### config.mk
export PLATFORM = ihp-sg13g2
export DESIGN_NAME = tia_horizontal_motion_flat
export DESIGN_NICKNAME = d
export VERILOG_FILES = /design/src/rtl/tia_pkg.sv /design/src/rtl/tia_horizontal_motion_if.sv /design/src/rtl/tia_motion_compare.sv /design/src/rtl/tia_horizontal_motion.sv /design/src/flat_wrapper.sv
export SDC_FILE = /design/constraint.sdc
export NUM_CORES = 1
export LEC_CHECK = 0
export ABC_CLOCK_PERIOD_IN_PS = 2100
export BUFFER_PORTS_ARGS = -buffer_cell sg13g2_buf_2
export CAP_MARGIN = 25
export CORE_ASPECT_RATIO = 0.6
export CORE_MARGIN = 20
export CORE_UTILIZATION = 35
export CTS_BUF_LIST = sg13g2_buf_8
export DETAILED_ROUTE_END_ITERATION = 6
export MAX_ROUTING_LAYER = Metal4
export PLACE_DENSITY = 0.51
export SYNTH_ARGS = -nofsm -noshare
export SYNTH_HDL_FRONTEND = slang
export SYNTH_HIERARCHICAL = 1
export SYNTH_SLANG_ARGS = --single-unit
### constraint.sdc
create_clock -name phi2 -period 2.1 [get_ports phi2]
set_input_delay 0.105 -clock phi2 [delete_from_list [all_inputs] [get_ports phi2]]
set_output_delay 0.105 -clock phi2 [all_outputs]
set_load 0.005 [all_outputs]
### src/rtl/tia_pkg.sv
// tia_pkg: shared constants and types for the TIA horizontal-motion block.
//   HM_W        width of each motion register / sequence counter
//   NUM_OBJ     number of movable objects (P0, P1, M0, M1, BL)
//   HM_SEQ_LEN  number of motion ticks in one HMOVE sequence
//   obj_e       object index, also the bit position in per-object vectors
//   hm_state_e  motion sequencer states
package tia_pkg;

  localparam int HM_W       = 4;
  localparam int NUM_OBJ    = 5;
  localparam int HM_SEQ_LEN = 15;

  typedef enum logic [2:0] {
    P0 = 3'd0,
    P1 = 3'd1,
    M0 = 3'd2,
    M1 = 3'd3,
    BL = 3'd4
  } obj_e;

  typedef enum logic {
    IDLE = 1'b0,
    RUN  = 1'b1
  } hm_state_e;

  // True on the tick where an object's extra clocks run out. The compare
  // value ~(hm ^ 8) equals 15 - N, where N = hm ^ 8 is the pulse count,
  // so the object stops after exactly N ticks of a down-counting sequence.
  function automatic logic hm_stop(input logic [HM_W-1:0] cnt,
                                   input logic [HM_W-1:0] hm);
    return cnt == ~(hm ^ 4'b1000);
  endfunction

endpackage

### src/rtl/tia_horizontal_motion_if.sv
// tia_horizontal_motion_if: register-write and timing strobes feeding the
// horizontal-motion block.
//   d          motion value (data bus D7..D4)
//   p0hm..blhm per-object motion register write strobes
//   hmove      start a motion sequence
//   hmclr      clear all motion registers
//   mot_tick   motion tick, one per 4 colour clocks
// Modports: master drives the strobes, slave (the motion block) receives.
interface tia_horizontal_motion_if;

  logic [3:0] d;
  logic       p0hm;
  logic       p1hm;
  logic       m0hm;
  logic       m1hm;
  logic       blhm;
  logic       hmove;
  logic       hmclr;
  logic       mot_tick;

  modport master (
    output d, p0hm, p1hm, m0hm, m1hm, blhm, hmove, hmclr, mot_tick
  );

  modport slave (
    input d, p0hm, p1hm, m0hm, m1hm, blhm, hmove, hmclr, mot_tick
  );

endinterface

### src/rtl/tia_motion_compare.sv
// tia_motion_compare: one object's motion slice -- enable flag, stop
// comparator and registered extra-clock pulse.
//   clk       phi2 clock
//   reset     synchronous active-high reset
//   start     hmove strobe: re-arms the enable
//   run_tick  motion tick accepted by the sequencer (RUN, no hmove)
//   cnt       live sequence counter
//   hm        live motion register of this object
//   ec        one-cycle extra-clock pulse, cycle after the tick
module tia_motion_compare
  import tia_pkg::*;
(
  input  logic            clk,
  input  logic            reset,
  input  logic            start,
  input  logic            run_tick,
  input  logic [HM_W-1:0] cnt,
  input  logic [HM_W-1:0] hm,
  output logic            ec
);

  logic en_r;
  logic stop_s;

  assign stop_s = hm_stop(cnt, hm);

  // Enable flag and registered pulse; a matching tick drops the enable
  // and suppresses its own pulse.
  always_ff @(posedge clk) begin
    if (reset) begin
      en_r <= 1'b0;
      ec   <= 1'b0;
    end else begin
      if (start) begin
        en_r <= 1'b1;
      end else if (run_tick && stop_s) begin
        en_r <= 1'b0;
      end else begin
        en_r <= en_r;
      end
      ec <= run_tick && en_r && !stop_s;
    end
  end

endmodule

### src/rtl/tia_horizontal_motion.sv
// tia_horizontal_motion: TIA HMOVE sequencer. Holds the five 4-bit motion
// registers and, after an hmove, issues hm^8 extra-clock pulses per object
// over 15 motion ticks.
//   phi2          clock
//   reset         synchronous active-high reset
//   bus           strobe interface (slave modport)
//   p0ec..blec    registered extra-clock pulses to position counters
//   hmove_active  high while the sequence runs
//   hmove_blank   late-HBLANK comb, only when TIA_HMOVE_BLANK_EN is defined
module tia_horizontal_motion
  import tia_pkg::*;
(
  input  logic                    phi2,
  input  logic                    reset,
  tia_horizontal_motion_if.slave  bus,
  output logic                    p0ec,
  output logic                    p1ec,
  output logic                    m0ec,
  output logic                    m1ec,
  output logic                    blec,
  output logic                    hmove_active
`ifdef TIA_HMOVE_BLANK_EN
  ,
  output logic                    hmove_blank
`endif
);

  logic [NUM_OBJ-1:0] wr_s;
  logic [HM_W-1:0]    hm_r [NUM_OBJ];
  hm_state_e          state_r;
  hm_state_e          state_s;
  logic [HM_W-1:0]    cnt_r;
  logic [HM_W-1:0]    cnt_s;
  logic               run_tick_s;
  logic [NUM_OBJ-1:0] ec_s;

  assign wr_s = {bus.blhm, bus.m1hm, bus.m0hm, bus.p1hm, bus.p0hm};

  // Motion registers; hmclr beats any coincident write.
  always_ff @(posedge phi2) begin
    if (reset) begin
      for (int i = 0; i < NUM_OBJ; i++) hm_r[i] <= 4'd0;
    end else if (bus.hmclr) begin
      for (int i = 0; i < NUM_OBJ; i++) hm_r[i] <= 4'd0;
    end else begin
      for (int i = 0; i < NUM_OBJ; i++) begin
        if (wr_s[i]) hm_r[i] <= bus.d;
        else         hm_r[i] <= hm_r[i];
      end
    end
  end

  // Sequencer state and counter registers.
  always_ff @(posedge phi2) begin
    if (reset) begin
      state_r <= IDLE;
      cnt_r   <= 4'd0;
    end else begin
      state_r <= state_s;
      cnt_r   <= cnt_s;
    end
  end

  // Next state: hmove (re)starts from any state and swallows a coincident
  // tick; the tick taken at cnt==1 is the last one of the sequence.
  always_comb begin
    state_s = state_r;
    cnt_s   = cnt_r;
    if (bus.hmove) begin
      state_s = RUN;
      cnt_s   = 4'(HM_SEQ_LEN);
    end else if ((state_r == RUN) && bus.mot_tick) begin
      if (cnt_r == 4'd1) begin
        state_s = IDLE;
        cnt_s   = 4'd0;
      end else begin
        cnt_s   = cnt_r - 4'd1;
      end
    end else begin
      state_s = state_r;
      cnt_s   = cnt_r;
    end
  end

  assign run_tick_s   = (state_r == RUN) && bus.mot_tick && !bus.hmove;
  assign hmove_active = (state_r == RUN);

  for (genvar g = 0; g < NUM_OBJ; g++) begin : g_obj
    tia_motion_compare u_cmp (
      .clk      (phi2),
      .reset    (reset),
      .start    (bus.hmove),
      .run_tick (run_tick_s),
      .cnt      (cnt_r),
      .hm       (hm_r[g]),
      .ec       (ec_s[g])
    );
  end

  assign p0ec = ec_s[P0];
  assign p1ec = ec_s[P1];
  assign m0ec = ec_s[M0];
  assign m1ec = ec_s[M1];
  assign blec = ec_s[BL];

`ifdef TIA_HMOVE_BLANK_EN
  logic       blank_r;
  logic [1:0] blank_ticks_r;

  // Blank comb: set by hmove, dropped by the second tick that follows.
  always_ff @(posedge phi2) begin
    if (reset) begin
      blank_r       <= 1'b0;
      blank_ticks_r <= 2'd0;
    end else if (bus.hmove) begin
      blank_r       <= 1'b1;
      blank_ticks_r <= 2'd0;
    end else if (blank_r && bus.mot_tick) begin
      if (blank_ticks_r == 2'd1) begin
        blank_r       <= 1'b0;
        blank_ticks_r <= 2'd0;
      end else begin
        blank_ticks_r <= blank_ticks_r + 2'd1;
      end
    end else begin
      blank_r       <= blank_r;
      blank_ticks_r <= blank_ticks_r;
    end
  end

  assign hmove_blank = blank_r;
`endif

endmodule

### src/flat_wrapper.sv
// flat-port wrapper written by rule: the top's interface ports become plain ports
module tia_horizontal_motion_flat import tia_pkg::*;
  (phi2, reset, p0ec, p1ec, m0ec, m1ec, blec, hmove_active, bus_d, bus_p0hm, bus_p1hm, bus_m0hm, bus_m1hm, bus_blhm, bus_hmove, bus_hmclr, bus_mot_tick);
  tia_horizontal_motion_if bus_i ();
  input  logic phi2;
  input  logic reset;
  output logic p0ec;
  output logic p1ec;
  output logic m0ec;
  output logic m1ec;
  output logic blec;
  output logic hmove_active;
  input wire logic [$bits(bus_i.d)-1:0] bus_d;
  input wire logic [$bits(bus_i.p0hm)-1:0] bus_p0hm;
  input wire logic [$bits(bus_i.p1hm)-1:0] bus_p1hm;
  input wire logic [$bits(bus_i.m0hm)-1:0] bus_m0hm;
  input wire logic [$bits(bus_i.m1hm)-1:0] bus_m1hm;
  input wire logic [$bits(bus_i.blhm)-1:0] bus_blhm;
  input wire logic [$bits(bus_i.hmove)-1:0] bus_hmove;
  input wire logic [$bits(bus_i.hmclr)-1:0] bus_hmclr;
  input wire logic [$bits(bus_i.mot_tick)-1:0] bus_mot_tick;
  assign bus_i.d = bus_d;
  assign bus_i.p0hm = bus_p0hm;
  assign bus_i.p1hm = bus_p1hm;
  assign bus_i.m0hm = bus_m0hm;
  assign bus_i.m1hm = bus_m1hm;
  assign bus_i.blhm = bus_blhm;
  assign bus_i.hmove = bus_hmove;
  assign bus_i.hmclr = bus_hmclr;
  assign bus_i.mot_tick = bus_mot_tick;
  tia_horizontal_motion u_core (.phi2(phi2), .reset(reset), .bus(bus_i), .p0ec(p0ec), .p1ec(p1ec), .m0ec(m0ec), .m1ec(m1ec), .blec(blec), .hmove_active(hmove_active));
endmodule
==> run_results.csv, run 1 <==
group,metric,value,unit
status,status,"finished, final reports clean",
drt,vias,1336,
synthesis,synthTopCellsByArea,"dfrbpq_1 (54%), a21oi_1 (8.3%), xnor2_1 (7.3%)",
drt,route.metal3.wl,2680,µm
drt,drt_pass1_iterations,4,
power_and_ir_drop,powerDensity,407,nW/µm²
placed_design,postPlaceCellArea,3610,µm²
floorplan,core.rowCount,18,
placed_design,dp_cells,241,
drt,wl_metal2,2480,µm
synthesis,synth.avg_cell_area,17.2,µm²
drt,drtAntennaViolNets,0,
layout,layout-drive-gt1-share,0.129,
cts,cts_resized,0,
synthesis,netlist_area,3170,µm²
sta,relSlewSlack,0.909,
drt,dr_wl_metal4,50,µm
cts,insertion_delay,0.17,ns
synthesis,ys_types,18,
critical_path,r2r_cells,5,
placed_design,gp_congestion,0.581,
grt,antenna_found_initial,0,
drt,totalWireLength,5210,µm
sta,finalHoldViolations,0,
placed_design,dp_hpwl,4060,µm
power_and_ir_drop,vdd_ir_drop_max,7.91,mV
floorplan,die_h,114,µm
critical_path,crit_fanout,8,
synthesis,synth-warning-count,9,
layout,layout.nets,266,
critical_path,worst-setup-path-type,"flop to flop",
synthesis,synth_largest_area_cell,"dfrbpq_1",
cts,numClockSinks,35,
hold_path,hp-class,"input pin to flop",
sta,min_period,0.985,ns
layout,stdcell_count,255,
critical_path,required,2.14,ns
cts,cts_setup_buffers,0,
cts,ctsHoldBuffers,0,
sta,fmax,1010,MHz
sta,hold_ws,0.120,ns
floorplan,die-area,18500,µm²
drt,via_per_inst,5.24,
synthesis,ys_ff_latch,35,
sta,drv_fanout,0,
layout,antenna_cells,0,
cts,cts-root-buf,"buf_8",
synthesis,yosysMostFrequentCell,"dfrbpq_1",
grt,busiest_layer,"Metal2",
floorplan,pin_count,20,
floorplan,tapCellCount,0,
sta,rsz0062_at_grt,"false",
synthesis,ys_seq_area_frac,0.540,
synthesis,synth_top_area_frac,0.540,
sta,setup_slack,1.11,ns
grt,grt_usage,0.0606,
synthesis,synthCells,185,
grt,grt_use_metal3,0.0806,
power_and_ir_drop,total_power,1.57,mW
sta,skew,0.00298,ns
cts,path_clk_slew,0.03,ns
placed_design,dp_slack,1.13,ns
grt,grt-ovfl-total,0,
placed_design,portBuffers,19,
critical_path,startpoint_type,"flop",
critical_path,worstSetupEndpointType,"flop",
layout,fin_area,3850,µm²
sta,drv_slew,0,
layout,fin_util,0.462,
layout,synthToLayoutAreaGrowth,21.3,%
synthesis,synthTopCellsByCount,"dfrbpq_1 (35), a21oi_1 (29), nand2_1 (28), nand2b_1 (21), xnor2_1 (16)",
flow_run,drv_cap,0,
grt,grt_pass1_vias,1466,
layout,fillers,509,
critical_path,worstPathArrival,1.03,ns
grt,metal4_usage,0,
grt,grt_max_degree,9,
grt,grt_pass1_wl,8650,µm
drt,remaining_drc_errors,0,
sta,fin_tns_setup,0,ns
power_and_ir_drop,leakagePower,293,nW
grt,grt_util_metal2,0.0945,
floorplan,core_area,8330,µm²
drt,wl_per_cell,20.4,µm
cts,clockBufferDepth,2,
drt,drtIter0Drc,35,
hold_path,whs_path_depth,2,
sta,period_share,0.469,
synthesis,synth_flop_cell,"dfrbpq_1",
cts,htreeDepth,3,
cts,cts_tree,"built",
floorplan,initial_core_util,0.381,
cts,numCtsBuffers,9,
sta,tightest_slew,0.229,ns
floorplan,die_w,163,µm
sta,setup_viol,0,
## critical path, stage by stage (launching register included)
cell and delay, ns:
dfrbpq_1 0.20, and2_1 0.15, and2_1 0.13, buf_1 0.16
nor2b_1 0.14, a21oi_1 0.07
## cell type report
class | count | area, µm² | area share
multi-input combinational | 134 | 1350 | 0.352
sequential | 35 | 1710 | 0.445
timing repair buffer | 29 | 245 | 0.0636
clock inverter | 5 | 27.2 | 0.00707
clock buffer | 9 | 212 | 0.0551
tie | 35 | 254 | 0.0660
inverter | 8 | 43.5 | 0.0113
## where the power goes
part | total (mW) | switching [mW] | internal, mW
Clock | 0.510 | 0.188 | 0.321
Combinational | 0.112 | 0.0630 | 0.0490
Sequential | 0.947 | 0.0141 | 0.933
## sequential cells by signal, summed over array words and instances, names as in the netlist
| name | cells |
|---|---|
| u_core/cnt_r | 4 |
| u_core/g_obj.u_cmp/ec | 5 |
| u_core/g_obj.u_cmp/en_r | 5 |
| u_core/hm_r | 20 |
| u_core/hmove_active | 1 |
## routing by layer
metal / vias to the layer above / part of all wire
Metal4: 0 / 0.0096
Metal3: 7 / 0.51
Metal1: 743 / -
Metal2: 586 / 0.48
Metal5: - / 0
## cell usage in the layout (no fill, tap or decap), types with 7 or more instances in the layout
cell type  instances
buf_8              9
buf_1             10
a21oi_1           29
dfrbpq_1          35
nand2_1           28
nand2b_1          21
buf_2             19
tiehi             35
xnor2_1           16
nor3_1             8
o21ai_1            7
inv_1             13
## worst paths after layout
kind	slack (ns)	start	endpoint
worst max-delay path	1.11	u_core/hmove_active	u_core/g_obj[4].u_cmp/en_r
worst min-delay path	0.12	reset	u_core/g_obj[0].u_cmp/ec
worst max register to register	1.11	u_core/hmove_active	u_core/g_obj[4].u_cmp/en_r
worst min register to register	0.27	u_core/g_obj[2].u_cmp/en_r	u_core/g_obj[2].u_cmp/ec
## kinds of logic after synthesis
kind of cell	Yosys count	share of synthesized area
xor gates and xnor gates	22	0.101
other	6	0.0137
DFF	35	0.540
buffers and inverters	10	0.0194
and+or+nand+nor	76	0.223
AOI/OAI and AO/OA	36	0.103
Note: power is estimated with default switching activity, not from simulation.
==> inputs of run 2 (changes only) <==
--- a/config.mk
+++ b/config.mk
@@ -5,7 +5,8 @@
 export SDC_FILE = /design/constraint.sdc
 export NUM_CORES = 1
 export LEC_CHECK = 0
-export ABC_CLOCK_PERIOD_IN_PS = 2100
+export ABC_AREA = 1
+export ABC_CLOCK_PERIOD_IN_PS = 1000
 export BUFFER_PORTS_ARGS = -buffer_cell sg13g2_buf_2
 export CAP_MARGIN = 25
 export CORE_ASPECT_RATIO = 0.6
==> constraint.sdc (replaced) <==
create_clock -name phi2 -period 1 [get_ports phi2]
set_input_delay 0.05 -clock phi2 [delete_from_list [all_inputs] [get_ports phi2]]
set_output_delay 0.05 -clock phi2 [all_outputs]
set_load 0.005 [all_outputs]
==> run 2 against run 1 <==
Effect of this change: register-to-register slack worse by 0.99 ns; largest power group unchanged; first-iteration DRC count is 14% higher; combinational power is 130% higher; via count is 10% lower; critical path type unchanged; flip-flop and latch count stayed put; count of clock-buffer cells in the layout stayed put; clock skew is 0.0021 ns higher; highest routed layer unchanged; area after synthesis is 0.11% higher; utilization is 0.065 points higher; critical endpoint is now u_core/g_obj[3].u_cmp/en_r.
==> run_results.csv, run 2 <==
group,metric,value,unit
layout,synthToLayoutAreaGrowth,21.4,%
synthesis,ys_types,17,
synthesis,synthCells,166,
layout,largest_register_ffs,20,
power_and_ir_drop,vdd_ir_drop_max,11.1,mV
sta,rsz0062_at_grt,"false",
critical_path,worst-setup-path-type,"flop to flop",
critical_path,rrSetupSlack,0.13,ns
floorplan,die_h,114,µm
grt,antenna_found_initial,0,
sta,min_period,0.873,ns
layout,layout-drive-gt1-share,0.221,
critical_path,worst-path-stages,6,
placed_design,postPlaceCellArea,3610,µm²
drt,vias,1201,
cts,cts_setup_buffers,0,
critical_path,worstSetupEndpointType,"flop",
synthesis,synth_compound_area_frac,0.0343,
sta,finalHoldViolations,0,
sta,period_share,0.873,
critical_path,r2r_cells,6,
sta,setup_viol,0,
critical_path,worstPathArrival,0.92,ns
synthesis,synth-simple-area-share,0.195,
floorplan,die-area,18500,µm²
sta,hold_ws,0.105,ns
cts,cts-root-buf,"buf_8",
synthesis,ys_ff_latch,35,
floorplan,tapCellCount,0,
synthesis,synthTopCellsByCount,"dfrbpq_1 (35), nand2_1 (22), mux2_1 (20), xnor2_1 (15), a21oi_1 (12)",
status,status,"finished, final reports clean",
drt,drtAntennaViolNets,0,
floorplan,pin_count,20,
placed_design,gp_congestion,0.611,
flow_run,drv_cap,0,
synthesis,synth_flop_cell,"dfrbpq_1",
critical_path,required,1.05,ns
critical_path,crit_fanout,8,
drt,wl_per_cell,23.0,µm
critical_path,cp_common_cell,"nand2_1",
cts,htreeDepth,3,
grt,grt_pass1_wl,8500,µm
hold_path,whs_path_depth,4,
cts,numClockSinks,35,
synthesis,yosysMostFrequentCell,"dfrbpq_1",
cts,cts_resized,0,
floorplan,die_w,163,µm
layout,reg.largest.list,"u_core/hm_r: 20 flops, u_core/g_obj.u_cmp/ec: 5 flops, u_core/g_obj.u_cmp/en_r: 5 flops",
sta,skew,0.00505,ns
synthesis,synth_largest_area_cell,"dfrbpq_1",
synthesis,synth-warning-count,9,
floorplan,initial_core_util,0.381,
cts,ctsHoldBuffers,0,
synthesis,synth.avg_cell_area,19.1,µm²
sta,relSlewSlack,0.898,
cts,numCtsBuffers,9,
grt,grt_max_degree,9,
drt,remaining_drc_errors,0,
power_and_ir_drop,powerDensity,870,nW/µm²
critical_path,cp_slowest_cell,"dfrbpq_1",
synthesis,synthMuxAreaShare,0.114,
synthesis,synth_xor_area_frac,0.0914,
power_and_ir_drop,leakagePower,297,nW
cts,clockBufferDepth,2,
cts,path_clk_slew,0.03,ns
sta,drv_slew,0,
synthesis,ys_seq_area_frac,0.540,
cts,cts_tree,"built",
sta,fin_tns_setup,0,ns
grt,grt_pass1_vias,1340,
critical_path,crit_buf_inv,1,
synthesis,synthTopCellsByArea,"dfrbpq_1 (54%), mux2_1 (11%), xnor2_1 (6.9%)",
layout,antenna_cells,0,
floorplan,core_area,8330,µm²
sta,tightest_slew,0.257,ns
synthesis,netlist_area,3180,µm²
grt,grt_usage,0.0617,
critical_path,path_cells,"nand2_1 > nor2_1 > buf_2 > nand3_1 > nand2_1 > nand2_1",
drt,drt_pass1_iterations,4,
layout,layout.nets,246,
synthesis,synth_comb_area_leader,"simple AND/OR/NAND/NOR gates",
grt,grt-ovfl-total,0,
cts,insertion_delay,0.17,ns
placed_design,portBuffers,19,
critical_path,crit_family,"simple AND/OR/NAND/NOR gates",
hold_path,hp-class,"input pin to flop",
placed_design,dp_hpwl,4200,µm
layout,mostFrequentLayoutCells,"dfrbpq_1 (35), tiehi (35), buf_2 (22), nand2_1 (22), mux2_1 (20)",
drt,totalWireLength,5410,µm
layout,stdcell_count,235,
synthesis,synth_top_area_frac,0.540,
sta,drv_fanout,0,
critical_path,slowest_delay,0.20,ns
drt,via_per_inst,5.11,
layout,top_register,"u_core/hm_r",
floorplan,core.rowCount,18,
sta,fmax,1150,MHz
placed_design,dp_cells,221,
layout,fin_area,3860,µm²
critical_path,startpoint_type,"flop",
drt,drtIter0Drc,40,
## run 2: logic make-up (layout without fill, tap and decap cells)
group / Yosys count / count (layout)
simple gates: 67 / 67
flops: 35 / 35
xor+xnor: 20 / 20
mux: 20 / 20
compound gates: 12 / 12
other cells: 6 / 35
buf+inv: 6 / 46
## run 2: path summary, 6_finish.rpt
path                                     startpoint                    endpoint
worst max-delay path            u_core/hmove_active  u_core/g_obj[3].u_cmp/en_r
worst max register to register  u_core/hmove_active  u_core/g_obj[3].u_cmp/en_r
worst min-delay path                      bus_hmove    u_core/g_obj[2].u_cmp/ec
worst min register to register    u_core/hm_r[1][0]           u_core/hm_r[1][0]
## run 2: stage by stage
stage / utilization / setup WS [ns] / power, mW
after floorplan: - / 0.187 / 2.21
after global placement: 0.434 / 0.130 / 2.28
after detailed placement: 0.434 / 0.0754 / 2.29
after CTS: 0.463 / 0.0672 / 3.38
after global routing: 0.463 / 0.0264 / 3.48
final: 0.463 / 0.127 / 3.35
## run 2: final cells by class
cell class                      count  area [µm²]
Fill cell                         508        4470
Sequential cell                    35        1710
Multi-Input combinational cell    119        1380
Tie cell                           35         254
Timing Repair Buffer               26         229
Clock buffer                        9         212
Inverter                            6        38.1
Clock inverter                      5        27.2
## run 2: report_power, final
group          internal [mW]  switching (mW)  total (mW)
Combinational          0.130           0.132       0.262
Clock                  0.675           0.404        1.08
Sequential              1.98          0.0366        2.01
Total                   2.78           0.572        3.35
## run 2: per-layer routing
layer	global-route usage	wire (µm)
Metal5	-	0
Metal2	0.0993	2650
Metal4	0	37
Metal3	0.0796	2720
## run 2: worst register-to-register path, stage delays in order, from the launching register on
cell and delay, ns:
dfrbpq_1 0.20, nand2_1 0.10, nor2_1 0.12, buf_2 0.15, nand3_1 0.10, nand2_1 0.04, nand2_1 0.05
==> inputs of run 3 (changes only) <==
--- a/config.mk
+++ b/config.mk
@@ -9,13 +9,15 @@
 export ABC_CLOCK_PERIOD_IN_PS = 1000
 export BUFFER_PORTS_ARGS = -buffer_cell sg13g2_buf_2
 export CAP_MARGIN = 25
+export CELL_PAD_IN_SITES_DETAIL_PLACEMENT = 2
+export CELL_PAD_IN_SITES_GLOBAL_PLACEMENT = 2
 export CORE_ASPECT_RATIO = 0.6
 export CORE_MARGIN = 20
 export CORE_UTILIZATION = 35
 export CTS_BUF_LIST = sg13g2_buf_8
 export DETAILED_ROUTE_END_ITERATION = 6
 export MAX_ROUTING_LAYER = Metal4
-export PLACE_DENSITY = 0.51
+export PLACE_DENSITY = 0.69
 export SYNTH_ARGS = -nofsm -noshare
 export SYNTH_HDL_FRONTEND = slang
 export SYNTH_HIERARCHICAL = 1
==> run 3 against run 2 <==
Effect of this change: sequential share of layout area fell by 0.23 points; sequential power is essentially flat; via count shrank 1.7%; fmax down 2.0%; first-iteration DRC count down 38%; combinational power increased by 5%; critical path type unchanged; largest cell class unchanged.
==> run_results.csv, run 3 (synthesized netlist as in run 2, its figures left out) <==
group,metric,value,unit
sta,period_share,0.890,
sta,min_period,0.890,ns
hold_path,hp-class,"input pin to flop",
layout,mostFrequentLayoutCells,"dfrbpq_1 (35), tiehi (35), nand2_1 (22)",
layout,layout.nets,245,
layout,fin_area,3880,µm²
sta,hold_ws,0.106,ns
grt,grt-ovfl-total,0,
grt,grt_pass1_vias,1385,
sta,tightest_slew,0.229,ns
placed_design,dp_slack,0.0550,ns
cts,cts_tree,"built",
placed_design,dp_hpwl,4900,µm
critical_path,worstSetupEndpointType,"flop",
sta,relSlewSlack,0.909,
hold_path,min_from,"bus_hmove",
grt,grt_usage,0.0678,
drt,remaining_drc_errors,0,
drt,via_per_inst,5.05,
floorplan,tapCellCount,0,
cts,numCtsBuffers,9,
critical_path,r2r_cells,6,
power_and_ir_drop,powerDensity,869,nW/µm²
power_and_ir_drop,seqPwrFrac,0.599,
layout,antenna_cells,0,
grt,grt_pass1_wl,9450,µm
floorplan,die_h,114,µm
cts,path_clk_slew,0.03,ns
sta,skew,0.00229,ns
critical_path,worstPathArrival,0.94,ns
floorplan,initial_core_util,0.381,
cts,numClockSinks,35,
placed_design,dp_cells,220,
power_and_ir_drop,switching_share,0.172,
critical_path,required,1.05,ns
placed_design,portBuffers,19,
layout,stdcell_count,234,
cts,insertion_delay,0.17,ns
critical_path,startpoint,"u_core/hmove_active",
grt,grt_max_degree,9,
cts,clockBufferDepth,2,
drt,route.metal3.wl,2840,µm
sta,setup_slack,0.110,ns
sta,finalHoldViolations,0,
cts,cts-root-buf,"buf_8",
drt,drtIter0Drc,25,
power_and_ir_drop,p_int,2.79,mW
drt,wl_metal2,3230,µm
floorplan,core_area,8330,µm²
layout,multiInputGateArea,1380,µm²
power_and_ir_drop,p_sw,0.581,mW
grt,antenna_found_initial,0,
layout,layout-drive-gt1-share,0.226,
sta,fmax,1120,MHz
power_and_ir_drop,vdd_ir_drop_max,12.5,mV
sta,drv_fanout,0,
floorplan,die_w,163,µm
cts,htreeDepth,3,
layout,fin_util,0.465,
critical_path,r2r-start,"u_core/hmove_active",
flow_run,drv_cap,0,
floorplan,core.rowCount,18,
drt,vias,1181,
layout,largest_register_ffs,20,
drt,wl_per_cell,25.9,µm
cts,ctsHoldBuffers,0,
layout,reg.largest.list,"u_core/hm_r: 20 flops, u_core/g_obj.u_cmp/ec: 5 flops, u_core/g_obj.u_cmp/en_r: 5 flops",
critical_path,worst-setup-path-type,"flop to flop",
hold_path,whs_path_depth,4,
power_and_ir_drop,clkPwrFrac,0.319,
placed_design,postPlaceCellArea,3630,µm²
placed_design,gp_congestion,0.580,
status,status,"finished, final reports clean",
layout,fillers,535,
layout,regArea,1710,µm²
layout,top_register,"u_core/hm_r",
drt,drt_pass1_iterations,4,
critical_path,startpoint_type,"flop",
drt,totalWireLength,6070,µm
layout,synthToLayoutAreaGrowth,22.0,%
power_and_ir_drop,p_comb_frac,0.082,
sta,setup_viol,0,
floorplan,die-area,18500,µm²
sta,drv_slew,0,
critical_path,crit_fanout,8,
drt,dr_wl_metal4,5,µm
power_and_ir_drop,leakagePower,293,nW
drt,drtAntennaViolNets,0,
floorplan,pin_count,20,
==> run 3: routing by layer <==
layer,up-vias,share of wire,GRT usage
Metal1,663,-,-
Metal2,516,0.53,0.117
Metal3,2,0.47,0.0813
Metal4,0,0.00082,0
Metal5,-,0,-
==> run 3: layout make-up <==
class / count / area share
inverter: 6 / 0.00983
clock inverter: 5 / 0.00702
multi-input combinational: 119 / 0.356
clock buffer: 9 / 0.0548
timing repair buffer: 25 / 0.0641
sequential: 35 / 0.442
tie: 35 / 0.0655
==> run 3: power groups by stage <==
stage | Clock (mW) | Combinational, mW | Sequential [mW]
after CTS | 1.10 | 0.275 | 2.02
after floorplan | 0 | 0.186 | 2.02
after global routing | 1.15 | 0.306 | 2.02
after global placement | 0 | 0.268 | 2.03
after detailed placement | 0 | 0.274 | 2.03
final | 1.08 | 0.276 | 2.02
==> run 3: what timing repair did <==
| item | 4_1_cts | 5_1_grt |
|---|---|---|
| endpoints found under the hold margin | 0 | 0 |
| setup endpoints to repair | 0 | 4 |
| setup buffers | 0 | 0 |
| gates resized for setup | 0 | 1 |
==> run 3: per-stage QoR <==
step                      TNS (ns)  total power, mW
final                            0             3.37
after global routing      -0.00118             3.48
after CTS                        0             3.39
after detailed placement         0             2.31
after global placement           0             2.30
after floorplan                  0             2.21
==> run 3: critical path, stage by stage (launching register included) <==
cell and delay (ns):
dfrbpq_1 0.19, nand2_1 0.10, nor2_1 0.12, buf_2 0.16, nand3_1 0.11, nand2_1 0.05
nand2_1 0.04
==> run 3: final timing paths <==
path / endpoint / slack [ns]
worst min-delay path: u_core/g_obj[2].u_cmp/ec / 0.11
worst min register to register: u_core/hmove_active / 0.32
worst max-delay path: u_core/g_obj[3].u_cmp/en_r / 0.11
worst max register to register: u_core/g_obj[3].u_cmp/en_r / 0.11
